File: src/rtl/rc_seq_pkg.sv
// rc_seq_pkg: shared definitions for the bit-serial AND/OR sequencer.
//   N_DEFAULT  default operand width
//   OP_CNT_W   width of the completed-operation counter
//   state_t    sequencer state encoding (IDLE, RUN, DONE)
package rc_seq_pkg;

   localparam int N_DEFAULT = 8;
   localparam int OP_CNT_W  = 8;

   typedef enum logic [1:0] {
      IDLE = 2'd0,
      RUN  = 2'd1,
      DONE = 2'd2
   } state_t;

endpackage

File: src/rtl/rc_seq_if.sv
// rc_seq_if: operand/result handshake bundle for rc_seq.
//   in_valid/in_ready/a/b        operand channel (producer -> block)
//   and_out/or_out/out_valid/out_ready  result channel (block -> consumer)
//   busy, op_count               status
// Handshake: a transfer happens on a rising edge where valid and ready are
// both 1. Valid is never withdrawn by the block once raised; the producer
// holds in_valid/a/b until it sees in_ready, and the block holds
// out_valid/and_out/or_out stable until the edge where out_ready is 1.
interface rc_seq_if
   import rc_seq_pkg::*;
#(
   parameter int N = N_DEFAULT
);
   logic                in_valid;
   logic                in_ready;
   logic [N-1:0]        a;
   logic [N-1:0]        b;
   logic [N-1:0]        and_out;
   logic [N-1:0]        or_out;
   logic                out_valid;
   logic                out_ready;
   logic                busy;
   logic [OP_CNT_W-1:0] op_count;

   // master: producer/consumer environment
   modport master (
      output in_valid, a, b, out_ready,
      input  in_ready, and_out, or_out, out_valid, busy, op_count
   );

   // slave: the rc_seq block
   modport slave (
      input  in_valid, a, b, out_ready,
      output in_ready, and_out, or_out, out_valid, busy, op_count
   );
endinterface

File: src/rtl/rc_seq_rc.sv
// rc: single-bit AND/OR cell.
//   x, y  input bits
//   w     x AND y
//   z     x OR y
module rc (
   input  logic x,
   input  logic y,
   output logic w,
   output logic z
);
   assign w = x & y;
   assign z = x | y;
endmodule

File: src/rtl/rc_seq.sv
// rc_seq: bit-serial AND/OR of two N-bit operands using one rc cell,
// one bit per clock, LSB first.
//   clock   rising-edge clock
//   reset_  synchronous active-low reset
//   bus     rc_seq_if slave: operand and result handshakes, busy, op_count
//   state   current sequencer state (debug visibility)
module rc_seq
   import rc_seq_pkg::*;
#(
   parameter int N = N_DEFAULT
) (
   input  logic    clock,
   input  logic    reset_,
   rc_seq_if.slave bus,
   output state_t  state
);
   localparam int CW = $clog2(N);

   state_t              state_r;
   logic [CW-1:0]       bit_cnt;
   logic [N-1:0]        a_sr;
   logic [N-1:0]        b_sr;
   logic [N-1:0]        and_r;
   logic [N-1:0]        or_r;
   logic [OP_CNT_W-1:0] op_cnt;
   logic                in_ready_r;
   logic                busy_r;
   logic                out_valid_r;
   logic                w;
   logic                z;

   // The one shared cell always sees the current LSBs; its outputs are only
   // captured while in RUN.
   rc u_rc (
      .x (a_sr[0]),
      .y (b_sr[0]),
      .w (w),
      .z (z)
   );

   always_ff @(posedge clock) begin
      if (!reset_) begin
         state_r     <= IDLE;
         bit_cnt     <= '0;
         a_sr        <= '0;
         b_sr        <= '0;
         and_r       <= '0;
         or_r        <= '0;
         op_cnt      <= '0;
         in_ready_r  <= 1'b1;
         busy_r      <= 1'b0;
         out_valid_r <= 1'b0;
      end else begin
         case (state_r)
            IDLE: begin
               if (bus.in_valid) begin
                  a_sr       <= bus.a;
                  b_sr       <= bus.b;
                  bit_cnt    <= '0;
                  state_r    <= RUN;
                  in_ready_r <= 1'b0;
                  busy_r     <= 1'b1;
               end
            end
            RUN: begin
               a_sr    <= a_sr >> 1;
               b_sr    <= b_sr >> 1;
               // Results fill from the MSB so that after N steps bit i
               // lines up with operand bit i.
               and_r   <= {w, and_r[N-1:1]};
               or_r    <= {z, or_r[N-1:1]};
               bit_cnt <= bit_cnt + CW'(1);
               if (bit_cnt == CW'(N - 1)) begin
                  state_r     <= DONE;
                  busy_r      <= 1'b0;
                  out_valid_r <= 1'b1;
               end
            end
            DONE: begin
               if (bus.out_ready) begin
                  op_cnt      <= op_cnt + OP_CNT_W'(1);
                  state_r     <= IDLE;
                  out_valid_r <= 1'b0;
                  in_ready_r  <= 1'b1;
               end
            end
            default: begin
               state_r     <= IDLE;
               in_ready_r  <= 1'b1;
               busy_r      <= 1'b0;
               out_valid_r <= 1'b0;
            end
         endcase
      end
   end

   assign bus.in_ready  = in_ready_r;
   assign bus.busy      = busy_r;
   assign bus.out_valid = out_valid_r;
   assign bus.and_out   = and_r;
   assign bus.or_out    = or_r;
   assign bus.op_count  = op_cnt;
   assign state         = state_r;

endmodule
File: src/flat_wrapper.sv
// flat-port wrapper written by rule: the top's interface ports become plain ports
module rc_seq_flat import rc_seq_pkg::*;
#(
   parameter int N = N_DEFAULT
)
  (clock, reset_, state, bus_in_valid, bus_a, bus_b, bus_out_ready, bus_in_ready, bus_and_out, bus_or_out, bus_out_valid, bus_busy, bus_op_count);
  rc_seq_if #(.N(N)) bus_i ();
  input  logic clock;
  input  logic reset_;
  output state_t state;
  input wire logic [$bits(bus_i.in_valid)-1:0] bus_in_valid;
  input wire logic [$bits(bus_i.a)-1:0] bus_a;
  input wire logic [$bits(bus_i.b)-1:0] bus_b;
  input wire logic [$bits(bus_i.out_ready)-1:0] bus_out_ready;
  output wire logic [$bits(bus_i.in_ready)-1:0] bus_in_ready;
  output wire logic [$bits(bus_i.and_out)-1:0] bus_and_out;
  output wire logic [$bits(bus_i.or_out)-1:0] bus_or_out;
  output wire logic [$bits(bus_i.out_valid)-1:0] bus_out_valid;
  output wire logic [$bits(bus_i.busy)-1:0] bus_busy;
  output wire logic [$bits(bus_i.op_count)-1:0] bus_op_count;
  assign bus_i.in_valid = bus_in_valid;
  assign bus_i.a = bus_a;
  assign bus_i.b = bus_b;
  assign bus_i.out_ready = bus_out_ready;
  assign bus_in_ready = bus_i.in_ready;
  assign bus_and_out = bus_i.and_out;
  assign bus_or_out = bus_i.or_out;
  assign bus_out_valid = bus_i.out_valid;
  assign bus_busy = bus_i.busy;
  assign bus_op_count = bus_i.op_count;
  rc_seq #(.N(N)) u_core (.clock(clock), .reset_(reset_), .bus(bus_i), .state(state));
endmodule
File: config.mk
export PLATFORM = ihp-sg13g2
export DESIGN_NAME = rc_seq_flat
export DESIGN_NICKNAME = d
export VERILOG_FILES = /design/src/rtl/rc_seq_pkg.sv /design/src/rtl/rc_seq_if.sv /design/src/rtl/rc_seq_rc.sv /design/src/rtl/rc_seq.sv /design/src/flat_wrapper.sv
export SDC_FILE = /design/constraint.sdc
export NUM_CORES = 1
export LEC_CHECK = 0
export BUFFER_PORTS_ARGS = -buffer_cell sg13g2_buf_4
export CAP_MARGIN = 20
export CORE_UTILIZATION = 55
export DETAILED_ROUTE_END_ITERATION = 6
export PLACE_DENSITY = 0.87
export SLEW_MARGIN = 40
export SYNTH_ARGS = -nofsm -noshare
export SYNTH_HDL_FRONTEND = slang
export SYNTH_SLANG_ARGS = --single-unit
File: constraint.sdc
create_clock -name clock -period 1.2 [get_ports clock]
set_input_delay 0.06 -clock clock [delete_from_list [all_inputs] [get_ports clock]]
set_output_delay 0.06 -clock clock [all_outputs]
set_load 0.02 [all_outputs]
Word level (Yosys, flattened, before mapping)

Index checks and enable logic that the tools add are counted.

Register bits: 48
Output and inout port bits: 29
Word-level logic and storage cells: 50

Add/sub/neg operators: 2
Equality and inequality tests: 6
Muxes and demuxes: 19
Bitwise logic cells: 5
Reduce and logical (&&, ||, !) cells: 8

Operator list:

| kind                  | number |
|---|---|
| $pmux W8 S2           | 2 |
| $mux W8               | 2 |
| $reduce_and A3 Y1     | 4 |
| $pmux W1 S3           | 3 |
| $add A8 B1 Y8 const B | 1 |
| $mux W1               | 6 |
| $mux W2               | 3 |
| $pmux W2 S3           | 1 |
| $pmux W3 S2           | 1 |
| $ne A2 B2 Y1 const B  | 2 |
| $reduce_and A2 Y1     | 2 |
| $add A3 B1 Y3 const B | 1 |
| $eq A3 B3 Y1 const B  | 1 |
| $mux W3               | 1 |
| $not A1 Y1            | 3 |
| $eq A2 B1 Y1 const B  | 1 |
| $eq A2 B2 Y1 const B  | 1 |
| $logic_not A2 Y1      | 1 |
| $ne A2 B1 Y1 const B  | 1 |
| $reduce_bool A2 Y1    | 1 |
| $and A1 B1 Y1         | 1 |
| $or A1 B1 Y1          | 1 |

Longest topological paths before layout

Gate-level depths: netlist (run 1).

Word-level depth: 3
Mapped depth: 8
Depth with buffers taken out: 4

By module

Synthesis (run 1) repeated with hierarchy kept, for this count alone.

Cells, all modules: 241
Area total of the unflattened synthesis: 4,468.7 um^2

Modules (own cells, without submodules):

| module | times used | cells each | area an instance (um^2) |
|---|---|---|---|
| rc_seq | 1          | 239        | 4,450.5 |
| rc     | 1          | 2          | 18.1 |

Worst setup path before layout (run 1)

Ideal clock, no wire load.

Kind: reg2reg
Start point: reg u_core.state_r[1] (netlist: u_core.state[1])
End point: reg u_core.b_sr[6]
Library setup time: 0.117 ns
Data arrival time: 0.911 ns
Required time: 1.083 ns
Path slack: 0.172 ns
Cell stages (with the launch flop): 8
Clock period less this slack: 1.028 ns
Path through: dfrbpq_1 > buf_8 > nand2b_2 > buf_8 > buf_16 > mux2_1 > mux2_1 > and2_1

Word-level cells in the longest chain between the ends: 3
Elaborated cells between the ends (all ways): 6

Ends and longest elaborated chain:

| item                                                                       | RTL line     | source |
|---|---|---|
| from (decl)                                                                | rc_seq.sv:19 | `state_t state_r;` |
| from (signal assigned)                                                     | rc_seq.sv:43 | `state_r <= IDLE;` |
| from (signal assigned)                                                     | rc_seq.sv:60 | `state_r <= RUN;` |
| from (signal assigned)                                                     | rc_seq.sv:74 | `state_r <= DONE;` |
| $eq A2 B1 Y1 / $logic_not A2 Y1 (equally long branches)                    | rc_seq.sv:54 | `case (state_r)` |
| $reduce_bool A2 Y1 (no source line) / $ne A2 B2 Y1 (equally long branches) | --           |  |
| $reduce_and A2 Y1 (no source line)                                         | --           |  |
| to (signal assigned)                                                       | rc_seq.sv:58 | `b_sr <= bus.b;` |
| to (signal assigned)                                                       | rc_seq.sv:67 | `b_sr <= b_sr >> 1;` |
| to (decl)                                                                  | rc_seq.sv:22 | `logic [N-1:0] b_sr;` |

Parallel ways exist; a longest one is shown, timed or not.
A chain may end at the register's enable or synchronous reset.

Final worst setup path (run 1)

Start point: reg u_core.state_r[1] (netlist: u_core.state[1])
End point: reg u_core.op_cnt[7] (netlist: u_core.bus.op_count[7])

Word-level cells in the longest chain between the ends: 2

Ends and longest elaborated chain:

| item                               | RTL line     | source |
|---|---|---|
| $eq A2 B2 Y1                       | rc_seq.sv:54 |  |
| $reduce_and A2 Y1 (no source line) | --           |  |
| to (signal assigned)               | rc_seq.sv:81 | `op_cnt <= op_cnt + OP_CNT_W'(1);` |
| to (decl)                          | rc_seq.sv:25 | `logic [OP_CNT_W-1:0] op_cnt;` |

Every way passes these cells.

==> results of run 1 <==
worst max path at each step:
stage	start	end	cells after the start
2_1_floorplan	u_core.state[1]	u_core.b_sr[6]	7
3_3_place_gp	u_core.state[1]	u_core.bus.op_count[7]	4
3_5_place_dp	u_core.state[1]	u_core.b_sr[2]	5
4_1_cts	u_core.state[1]	u_core.bus.op_count[7]	4
5_1_grt	u_core.state[1]	u_core.bus.op_count[7]	4
6_report	u_core.state[1]	u_core.bus.op_count[7]	4
registers in the layout, indices dropped and copies added (netlist names):
register and count:
u_core.a_sr 8, u_core.b_sr 8, u_core.bit_cnt 3, u_core.bus.and_out 8, u_core.bus.busy 1, u_core.bus.in_ready 1
u_core.bus.op_count 8, u_core.bus.or_out 8, u_core.bus.out_valid 1, u_core.state 2
area by class of cell:
type | instances | area, um2 | share of cell area [%]
tie cells | 48 | 348 | 6.31
multi-input cells | 149 | 1700 | 30.8
repair buffers | 73 | 958 | 17.4
flip-flops and latches | 48 | 2350 | 42.6
inverters | 6 | 32.7 | 0.592
clock buffers | 9 | 131 | 2.37
power by group through the flow:
stage | Combinational, mW | Clock, mW | Sequential [mW]
after detailed placement | 0.259 | 0 | 2.27
after CTS | 0.267 | 0.628 | 2.24
after floorplan | 0.187 | 0 | 2.26
after global placement | 0.255 | 0 | 2.26
after global routing | 0.295 | 0.683 | 2.24
final | 0.268 | 0.599 | 2.24
routing by layer:
layer	part of all wire, %	GRT usage [%]	wire, um
Metal2	60	18.4	4150
Metal3	39	9.32	2720
Metal4	0.85	0	59
Metal5	0	0	0
worst max-delay path: cells and delay by family, from the launching register on:
family,cells,cell delay (ns)
xor gates and xnor gates,1,0.14
DFF,1,0.25
and+or+nand+nor,3,0.56
stage by stage:
stage               worst slack (ns)  utilization [%]  instances
detailed placement             0.169             69.9        321
CTS                            0.157             72.3        333
floorplan                      0.172                -        264
global route                  0.0752             72.3        333
finish                         0.150             72.3        333
global placement               0.189             69.9        321
cell usage in the layout, fill, tap and decap left out, drive strengths merged:
cell type and instances:
a21oi 14, a22oi 4, and2 22, and3 1, buf 79, dfrbpq 48, dlygate4sd3 3, inv 6
mux2 35, nand2 12, nand2b 11, nand3 1, nand3b 1, nand4 3, nor2 22, nor2b 3
nor3 4, nor4 2, o21ai 6, or3 1, tiehi 48, xnor2 5, xor2 2
cells by family (layout without fill, tap and decap cells):
group,count (synthesis),after routing
AOI/OAI and AO/OA,24,24
buffers and inverters,19,88
muxes,35,35
xor gates and xnor gates,7,7
and+or+nand+nor,83,83
DFF,48,48
other,1,48
==> reports/qor.yml, run 1 <==
status:
  status: "complete, no violations"
worst_hold_path:
  min_from: "bus_out_ready"
  hold_class: "in2reg"
  hold_depth: 4
  holdPathEnd: "u_core.state[1]"
timing:
  max_clock_freq_mhz: 952
  drv_fanout: 0
  finalHoldWorstSlack_ns: 0.0681
  hold_viol_final: 0
  slew_viol_final: 0
  period_minus_slack_ns: 1.05
  slew_headroom_pct: 90.1
  fin_tns_setup_ns: 0
  setup_viol: 0
  max_slew.worst_pin.slew_ns: 0.248
  fin_crit_sh_pct: 87.5
  rsz0062_at_grt: "false"
  finClkSkew_ns: 0.00496
route:
  wl_per_cell_um: 20.8
  vias: 1659
  viasPerCell: 4.98
  routed_wl_um: 6920
  ant_nets: 0
  drtIter0Drc: 70
  dr.pass1.iters: 4
  remaining_drc_errors: 0
clock_tree:
  cts.path.max_buffers: 2
  cts_root_buf: "buf_4"
  cts_tree: "done"
  cts.htree.levels: 3
  clock_sinks: 48
  post_cts_resize_count: 0
  cts.clk_slew.worst_paths_ns: 0.04
  cts_setup_buffers: 0
  clkLatencyLatePin_ns: 0.23
  numCtsBuffers: 9
  hold_buffers: 3
setup_path:
  path_class: "reg2reg"
  start_kind: "flip-flop"
  reg2regPathDepth: 4
  arrival_ns: 1.16
  path_cells: "nand3b_1 > nor4_1 > xnor2_1 > nor2_1"
  worst_path_largest_cell_delay_ns: 0.26
  crit_fanout: 7
  crit_slowest_cell: "nand3b_1"
  r2r_start: "u_core.state[1]"
  regToRegEndpoint: "u_core.bus.op_count[7]"
  r2r_slack_ns: 0.15
  end_kind: "flip-flop"
  cp.required_ns: 1.31
synth:
  yosysWarnings: 1
  syn_area_per_cell_um2: 19.9
  yosysSeqAreaShare_pct: 54.6
  synthXorXnorAreaFrac_pct: 2.36
  synthMuxAreaShare_pct: 15.2
  synth-compound-area-share_pct: 5.22
  ys_types: 27
  yosysTopAreaCellShare_pct: 54.6
  synth_comb_area_leader: "simple AND/OR/NAND/NOR gates"
  synth_area_leaders: "dfrbpq_1 (55%), mux2_1 (10%), mux2_2 (5.1%), and2_1 (4.6%), nor2_1 (3.7%)"
  yosys.area.top_type: "dfrbpq_1"
  synth_most_common_cell: "dfrbpq_1"
  synth.ff_latch_count: 48
  synthTopCellsByCount: "dfrbpq_1 (48), mux2_1 (24), and2_1 (22), nor2_1 (22), a21oi_1 (14)"
  synth-simple-area-share_pct: 16.6
  synthesis.area_um2: 4310
  syn_inst: 217
  ys.flop_type: "dfrbpq_1"
global_route:
  grt_pass1_vias: 1729
  grt-ovfl-total: 0
  antenna_found_initial: 0
  grt_pass1_wl_um: 11200
  grt_max_degree: 9
  gr-usage-all-layers_pct: 6.64
power:
  vdd_ir_drop_max_v: 0.00463
  seq_power_share_pct: 72.1
  clkPwrFrac_pct: 19.3
  p_comb_share_pct: 8.6
  internal_power_mw: 2.65
  p_sw_share_pct: 14.7
  power_switching_mw: 0.456
  p_total_mw: 3.10
  p_leak_nw: 169
  power_density_nw_per_um2: 562
finish:
  fill_cells: 349
  diodes: 0
  fin_area_um2: 5520
  area.growth.synth_to_final_pct: 28.1
  layout-drive-gt1-share_pct: 22.2
  layout.nets: 355
placed_design:
  portBuffers: 48
  place_hpwl_um: 5610
  place.gp.congestion: 0.494
  placed_area_um2: 5340
die:
  nWellTaps: 0
  start_util_pct: 56.4
  rows: 23
  die_y_um: 124
  die_w_um: 124
  die-area_um2: 15300
  io_pins: 49
  fp.coreArea_um2: 7640
run:
  drv_cap: 0
(Power assumes the default switching activity.)
==> inputs of run 2 (changes only) <==
- CORE_UTILIZATION: 55 -> 50
- PLACE_DENSITY: 0.87 -> 0.81
==> reports/qor.yml, run 2 (synthesis gave the netlist of run 1 again) <==
route:
  remaining_drc_errors: 0  # unchanged
  wl_per_cell_um: 20.1  # -3.2%
  dr.pass1.iters: 4  # unchanged
  drtIter0Drc: 78  # +11%
  ant_nets: 0  # unchanged
  viasPerCell: 4.93  # -1.0%
  routed_wl_um: 6630  # -4.3%
  vias: 1622  # -2.2%
die:
  die-area_um2: 16300  # +7.1%
  start_util_pct: 51.5  # -4.9 points
  io_pins: 49  # unchanged
  die_y_um: 128  # +3.5%
  nWellTaps: 0  # unchanged
  die_w_um: 128  # +3.5%
  rows: 24  # +4.3%
  fp.coreArea_um2: 8360  # +9.5%
timing:
  slew_headroom_pct: 87.6  # -2.5 points
  slew_viol_final: 0  # unchanged
  finClkSkew_ns: 0.00189  # -0.00308 ns
  max_clock_freq_mhz: 912  # -4.3%
  setup_viol: 0  # unchanged
  fin_ws_ns: 0.103  # -0.0468 ns
  hold_viol_final: 0  # unchanged
  period_minus_slack_ns: 1.10  # +0.0468 ns
  fin_crit_sh_pct: 91.4  # +3.9 points
  drv_fanout: 0  # unchanged
  fin_tns_setup_ns: 0  # unchanged
  max_slew.worst_pin.slew_ns: 0.312  # +0.0637 ns
  rsz0062_at_grt: "false"
finish:
  fin_cells: 329  # -1.2%
  ff_latch_area_um2: 2350  # unchanged
  layout_common_cells: "buf_4 (57), dfrbpq_1 (48), tiehi (48)"
  layout.nets: 351  # -1.1%
  multiInputGateArea_um2: 1700  # unchanged
  area.growth.synth_to_final_pct: 26.2
  diodes: 0  # unchanged
  layout-drive-gt1-share_pct: 21.9  # -0.34 points
  layout_commonest_cell: "buf_4"
  fill_cells: 415  # +19%
setup_path:
  cp.required_ns: 1.32  # about the same
  crit_slowest_cell: "dfrbpq_1"
  path_class: "reg2reg"
  arrival_ns: 1.22  # +0.06 ns
  path_cells: "nand2b_2 > buf_2 > buf_1 > mux2_1 > and2_1"
  start_kind: "flip-flop"
  worst_path_largest_cell_delay_ns: 0.25  # about the same
  end_kind: "flip-flop"
  r2r_start: "u_core.state[1]"
  r2r_slack_ns: 0.10  # -0.05 ns
  crit_fanout: 8  # +1
  reg2regPathDepth: 5  # +1
  regToRegEndpoint: "u_core.bus.or_out[6]"
global_route:
  grt_pass1_vias: 1808  # +4.6%
  gr-usage-all-layers_pct: 6.07  # -0.57 points
  antenna_found_initial: 0  # unchanged
  grt_max_degree: 9  # unchanged
  grt-ovfl-total: 0  # unchanged
  grt_pass1_wl_um: 10800  # -3.2%
power:
  power_density_nw_per_um2: 569  # +1.2%
  p_total_mw: 3.10  # -0.26%
  vdd_ir_drop_max_v: 0.00514  # +11%
  p_leak_nw: 216  # +28%
clock_tree:
  cts.path.max_buffers: 2  # unchanged
  cts_root_buf: "buf_4"
  cts_tree: "done"
  clkLatencyLatePin_ns: 0.23  # about the same
  post_cts_resize_count: 0  # unchanged
  cts.htree.levels: 3  # unchanged
  clock_sinks: 48  # unchanged
  numCtsBuffers: 9  # unchanged
  cts.clk_slew.worst_paths_ns: 0.05  # about the same
placed_design:
  portBuffers: 48  # unchanged
  place.gp.congestion: 0.475  # -3.9%
  pre_cts_slack_ns: 0.109  # -0.0596 ns
  dp.cells: 319  # -0.62%
  place_hpwl_um: 5260  # -6.2%
worst_hold_path:
  hold_depth: 3  # -1
  holdPathEnd: "u_core.a_sr[7]"
  min_from: "bus_a[7]"
  hold_class: "in2reg"
run:
  drv_cap: 0  # unchanged
status:
  status: "complete, no violations"
-- run 2: area by class of cell --
| class | instances | share of cell area [%] |
|---|---|---|
| Tie cell | 48 | 6.40 |
| Sequential cell | 48 | 43.2 |
| Multi-Input combinational cell | 149 | 31.2 |
| Inverter | 6 | 0.600 |
| Timing Repair Buffer | 69 | 16.1 |
| Clock buffer | 9 | 2.40 |
-- run 2: worst max path at each step --
stage                         start                   end  slack (ns)  cells past startpoint
finish              u_core.state[1]  u_core.bus.or_out[6]        0.10                      5
global route        u_core.state[1]  u_core.bus.or_out[6]        0.02                      5
CTS                 u_core.state[1]  u_core.bus.or_out[6]        0.09                      5
detailed placement  u_core.state[1]  u_core.bus.or_out[3]        0.11                      5
global placement    u_core.state[0]        u_core.b_sr[1]        0.13                      4
floorplan           u_core.state[1]        u_core.b_sr[6]        0.17                      7
-- run 2: critical path, delay by kind of cell, from the launching register on --
| family | cells | cell delay [ns] |
|---|---|---|
| buffers and inverters | 2 | 0.33 |
| DFF | 1 | 0.25 |
| and+or+nand+nor | 2 | 0.20 |
| muxes | 1 | 0.20 |
-- run 2: metal layers --
metal | GRT usage, % | routed length [um]
Metal2 | 15.7 | 3690
Metal4 | 0 | 59
Metal5 | 0 | 0
Metal3 | 9.36 | 2870
-- run 2: through the flow --
| stage | hold slack [ns] | instance area (um2) | utilization, % |
|---|---|---|---|
| floorplan | 0.147 | 4650 | - |
| global placement | 0.241 | 5290 | 63.3 |
| detailed placement | 0.245 | 5290 | 63.3 |
| CTS | 0.00282 | 5440 | 65.1 |
| global route | 0.00266 | 5440 | 65.1 |
| finish | 0.0116 | 5440 | 65.1 |
-- run 2: power breakdown --
group | switching (mW) | internal (mW)
Clock | 0.331 | 0.276
Sequential | 0.0218 | 2.22
Combinational | 0.107 | 0.145
Total | 0.460 | 2.64
-- run 2: what timing repair did --
action	CTS	global route
endpoints found under the hold margin	1	0
hold buffers	1	0
setup buffers	0	0
==> inputs of run 3 (changes only) <==
- CELL_PAD_IN_SITES_DETAIL_PLACEMENT: default -> 0
- CELL_PAD_IN_SITES_GLOBAL_PLACEMENT: default -> 1
- CORE_UTILIZATION: 50 -> 45
- PLACE_DENSITY: 0.81 -> 0.87
==> reports/qor.yml, run 3 (synthesis gave the netlist of run 1 again) <==
timing:
  fin_tns_setup_ns: 0  # unchanged
  hold_viol_final: 0  # unchanged
  finClkSkew_ns: 0.00402  # +0.00214 ns
  max_clock_freq_mhz: 931  # +2.2%
  slew_headroom_pct: 91.5  # +4.0 points
  fin_crit_sh_pct: 89.5  # -1.9 points
  drv_fanout: 0  # unchanged
  setup_viol: 0  # unchanged
  period_minus_slack_ns: 1.07  # -0.0232 ns
  rsz0062_at_grt: "false"
  max_slew.worst_pin.slew_ns: 0.212  # -0.0997 ns
  slew_viol_final: 0  # unchanged
  fin_ws_ns: 0.126  # +0.0232 ns
  finalHoldWorstSlack_ns: 0.0179  # +0.00630 ns
clock_tree:
  cts.clk_slew.worst_paths_ns: 0.05  # about the same
  numCtsBuffers: 9  # unchanged
  cts_root_buf: "buf_4"
  clkLatencyLatePin_ns: 0.23  # about the same
  cts_tree: "done"
  cts_setup_buffers: 0  # unchanged
  post_cts_resize_count: 0  # unchanged
  clock_sinks: 48  # unchanged
  cts.htree.levels: 3  # unchanged
  cts.path.max_buffers: 2  # unchanged
finish:
  fin_util_pct: 59.1  # -6.0 points
  layout-drive-gt1-share_pct: 22.0  # +0.067 points
  layout_commonest_cell: "buf_4"
  diodes: 0  # unchanged
  area.growth.synth_to_final_pct: 26.3  # about the same
  layout.nets: 350  # -0.28%
  layout_common_cells: "buf_4 (57), dfrbpq_1 (48), tiehi (48)"
global_route:
  grt_pass1_vias: 1808  # unchanged
  grt_util_metal2_pct: 13.8  # -1.9 points
  grt-ovfl-total: 0  # unchanged
  antenna_found_initial: 0  # unchanged
  gr-usage-all-layers_pct: 5.42  # -0.64 points
  busiest_layer: "Metal2"
  grt_pass1_wl_um: 10700  # -0.54%
  grtUsagemetal3_pct: 8.55  # -0.81 points
  grt_max_degree: 9  # unchanged
  grtUsagemetal4_pct: 0  # unchanged
setup_path:
  cp.required_ns: 1.31  # about the same
  start_kind: "flip-flop"
  end_kind: "flip-flop"
  arrival_ns: 1.19  # -0.03 ns
  crit_fanout: 8  # unchanged
  path_class: "reg2reg"
die:
  die_w_um: 133  # +3.9%
  rows: 25  # +4.2%
  start_util_pct: 46.8  # -4.7 points
  io_pins: 49  # unchanged
  fp.coreArea_um2: 9210  # +10%
  die_y_um: 133  # +3.9%
  die-area_um2: 17700  # +8.0%
  nWellTaps: 0  # unchanged
status:
  status: "complete, no violations"
worst_hold_path:
  hold_class: "in2reg"
power:
  clkPwrFrac_pct: 19.4  # -0.2 points
  p_comb_share_pct: 8.2  # about the same
  p_leak_nw: 267  # +24%
  internal_power_mw: 2.64  # about the same
  power_switching_mw: 0.451  # -2.0%
  power_density_nw_per_um2: 568  # -0.29%
  p_sw_share_pct: 14.6  # -0.26 points
  vdd_ir_drop_max_v: 0.00428  # -17%
  seq_power_share_pct: 72.4  # about the same
route:
  vias: 1631  # +0.55%
  ant_nets: 0  # unchanged
  remaining_drc_errors: 0  # unchanged
  wl_per_cell_um: 19.6  # -2.5%
  viasPerCell: 4.97  # +0.86%
  drtIter0Drc: 90  # +15%
  routed_wl_um: 6440  # -2.8%
  dr.pass1.iters: 4  # unchanged
placed_design:
  pre_cts_slack_ns: 0.128  # +0.0190 ns
  portBuffers: 48  # unchanged
  place_hpwl_um: 5130  # -2.4%
  place.gp.congestion: 0.485  # +2.1%
run:
  drv_cap: 0  # unchanged
==> run 3: timing repair <==
action / in CTS / in global routing
hold buffers: 2 / 0
endpoints found under the hold margin: 6 / 0
setup endpoints to repair: 0 / 0
==> run 3: cell type report <==
| cell class | count | area [um2] |
|---|---|---|
| clock buffer | 9 | 131 |
| fill | 495 | 3770 |
| inverter | 6 | 32.7 |
| multi-input combinational | 149 | 1700 |
| sequential | 48 | 2350 |
| tie | 48 | 348 |
| timing repair buffer | 68 | 880 |
==> run 3: final timing paths <==
check,startpoint,end,slack [ns],cells past startpoint
min reg2reg,u_core.a_sr[4],u_core.a_sr[4],0.30,2
max,u_core.state[1],u_core.bus.or_out[1],0.13,4
max reg2reg,u_core.state[1],u_core.bus.or_out[1],0.13,4
min,bus_a[7],u_core.a_sr[7],0.02,3
==> run 3: power groups by stage <==
| stage | Combinational, mW | Clock [mW] | Sequential, mW |
|---|---|---|---|
| final | 0.253 | 0.600 | 2.24 |
| after global routing | 0.280 | 0.686 | 2.24 |
| after CTS | 0.254 | 0.627 | 2.23 |
| after detailed placement | 0.249 | 0 | 2.26 |
| after global placement | 0.247 | 0 | 2.26 |
| after floorplan | 0.187 | 0 | 2.26 |
==> run 3: routing by layer <==
layer,routed length [um],part of all wire (%)
Metal5,0,0
Metal3,2850,44
Metal2,3540,55
Metal4,50,0.78
==> run 3: through the flow <==
step | total power [mW] | cell area, um2 | std cells
6_report | 3.09 | 5440 | 328
5_1_grt | 3.20 | 5440 | 328
4_1_cts | 3.12 | 5440 | 328
3_5_place_dp | 2.51 | 5280 | 317
3_3_place_gp | 2.51 | 5280 | 317
2_1_floorplan | 2.45 | 4650 | 264
==> run 3: worst max-delay path, stage by stage, from the launching register on <==
cell and delay, ns:
dfrbpq_1 0.25, nand2b_2 0.19, buf_1 0.23, mux2_1 0.21, and2_1 0.08
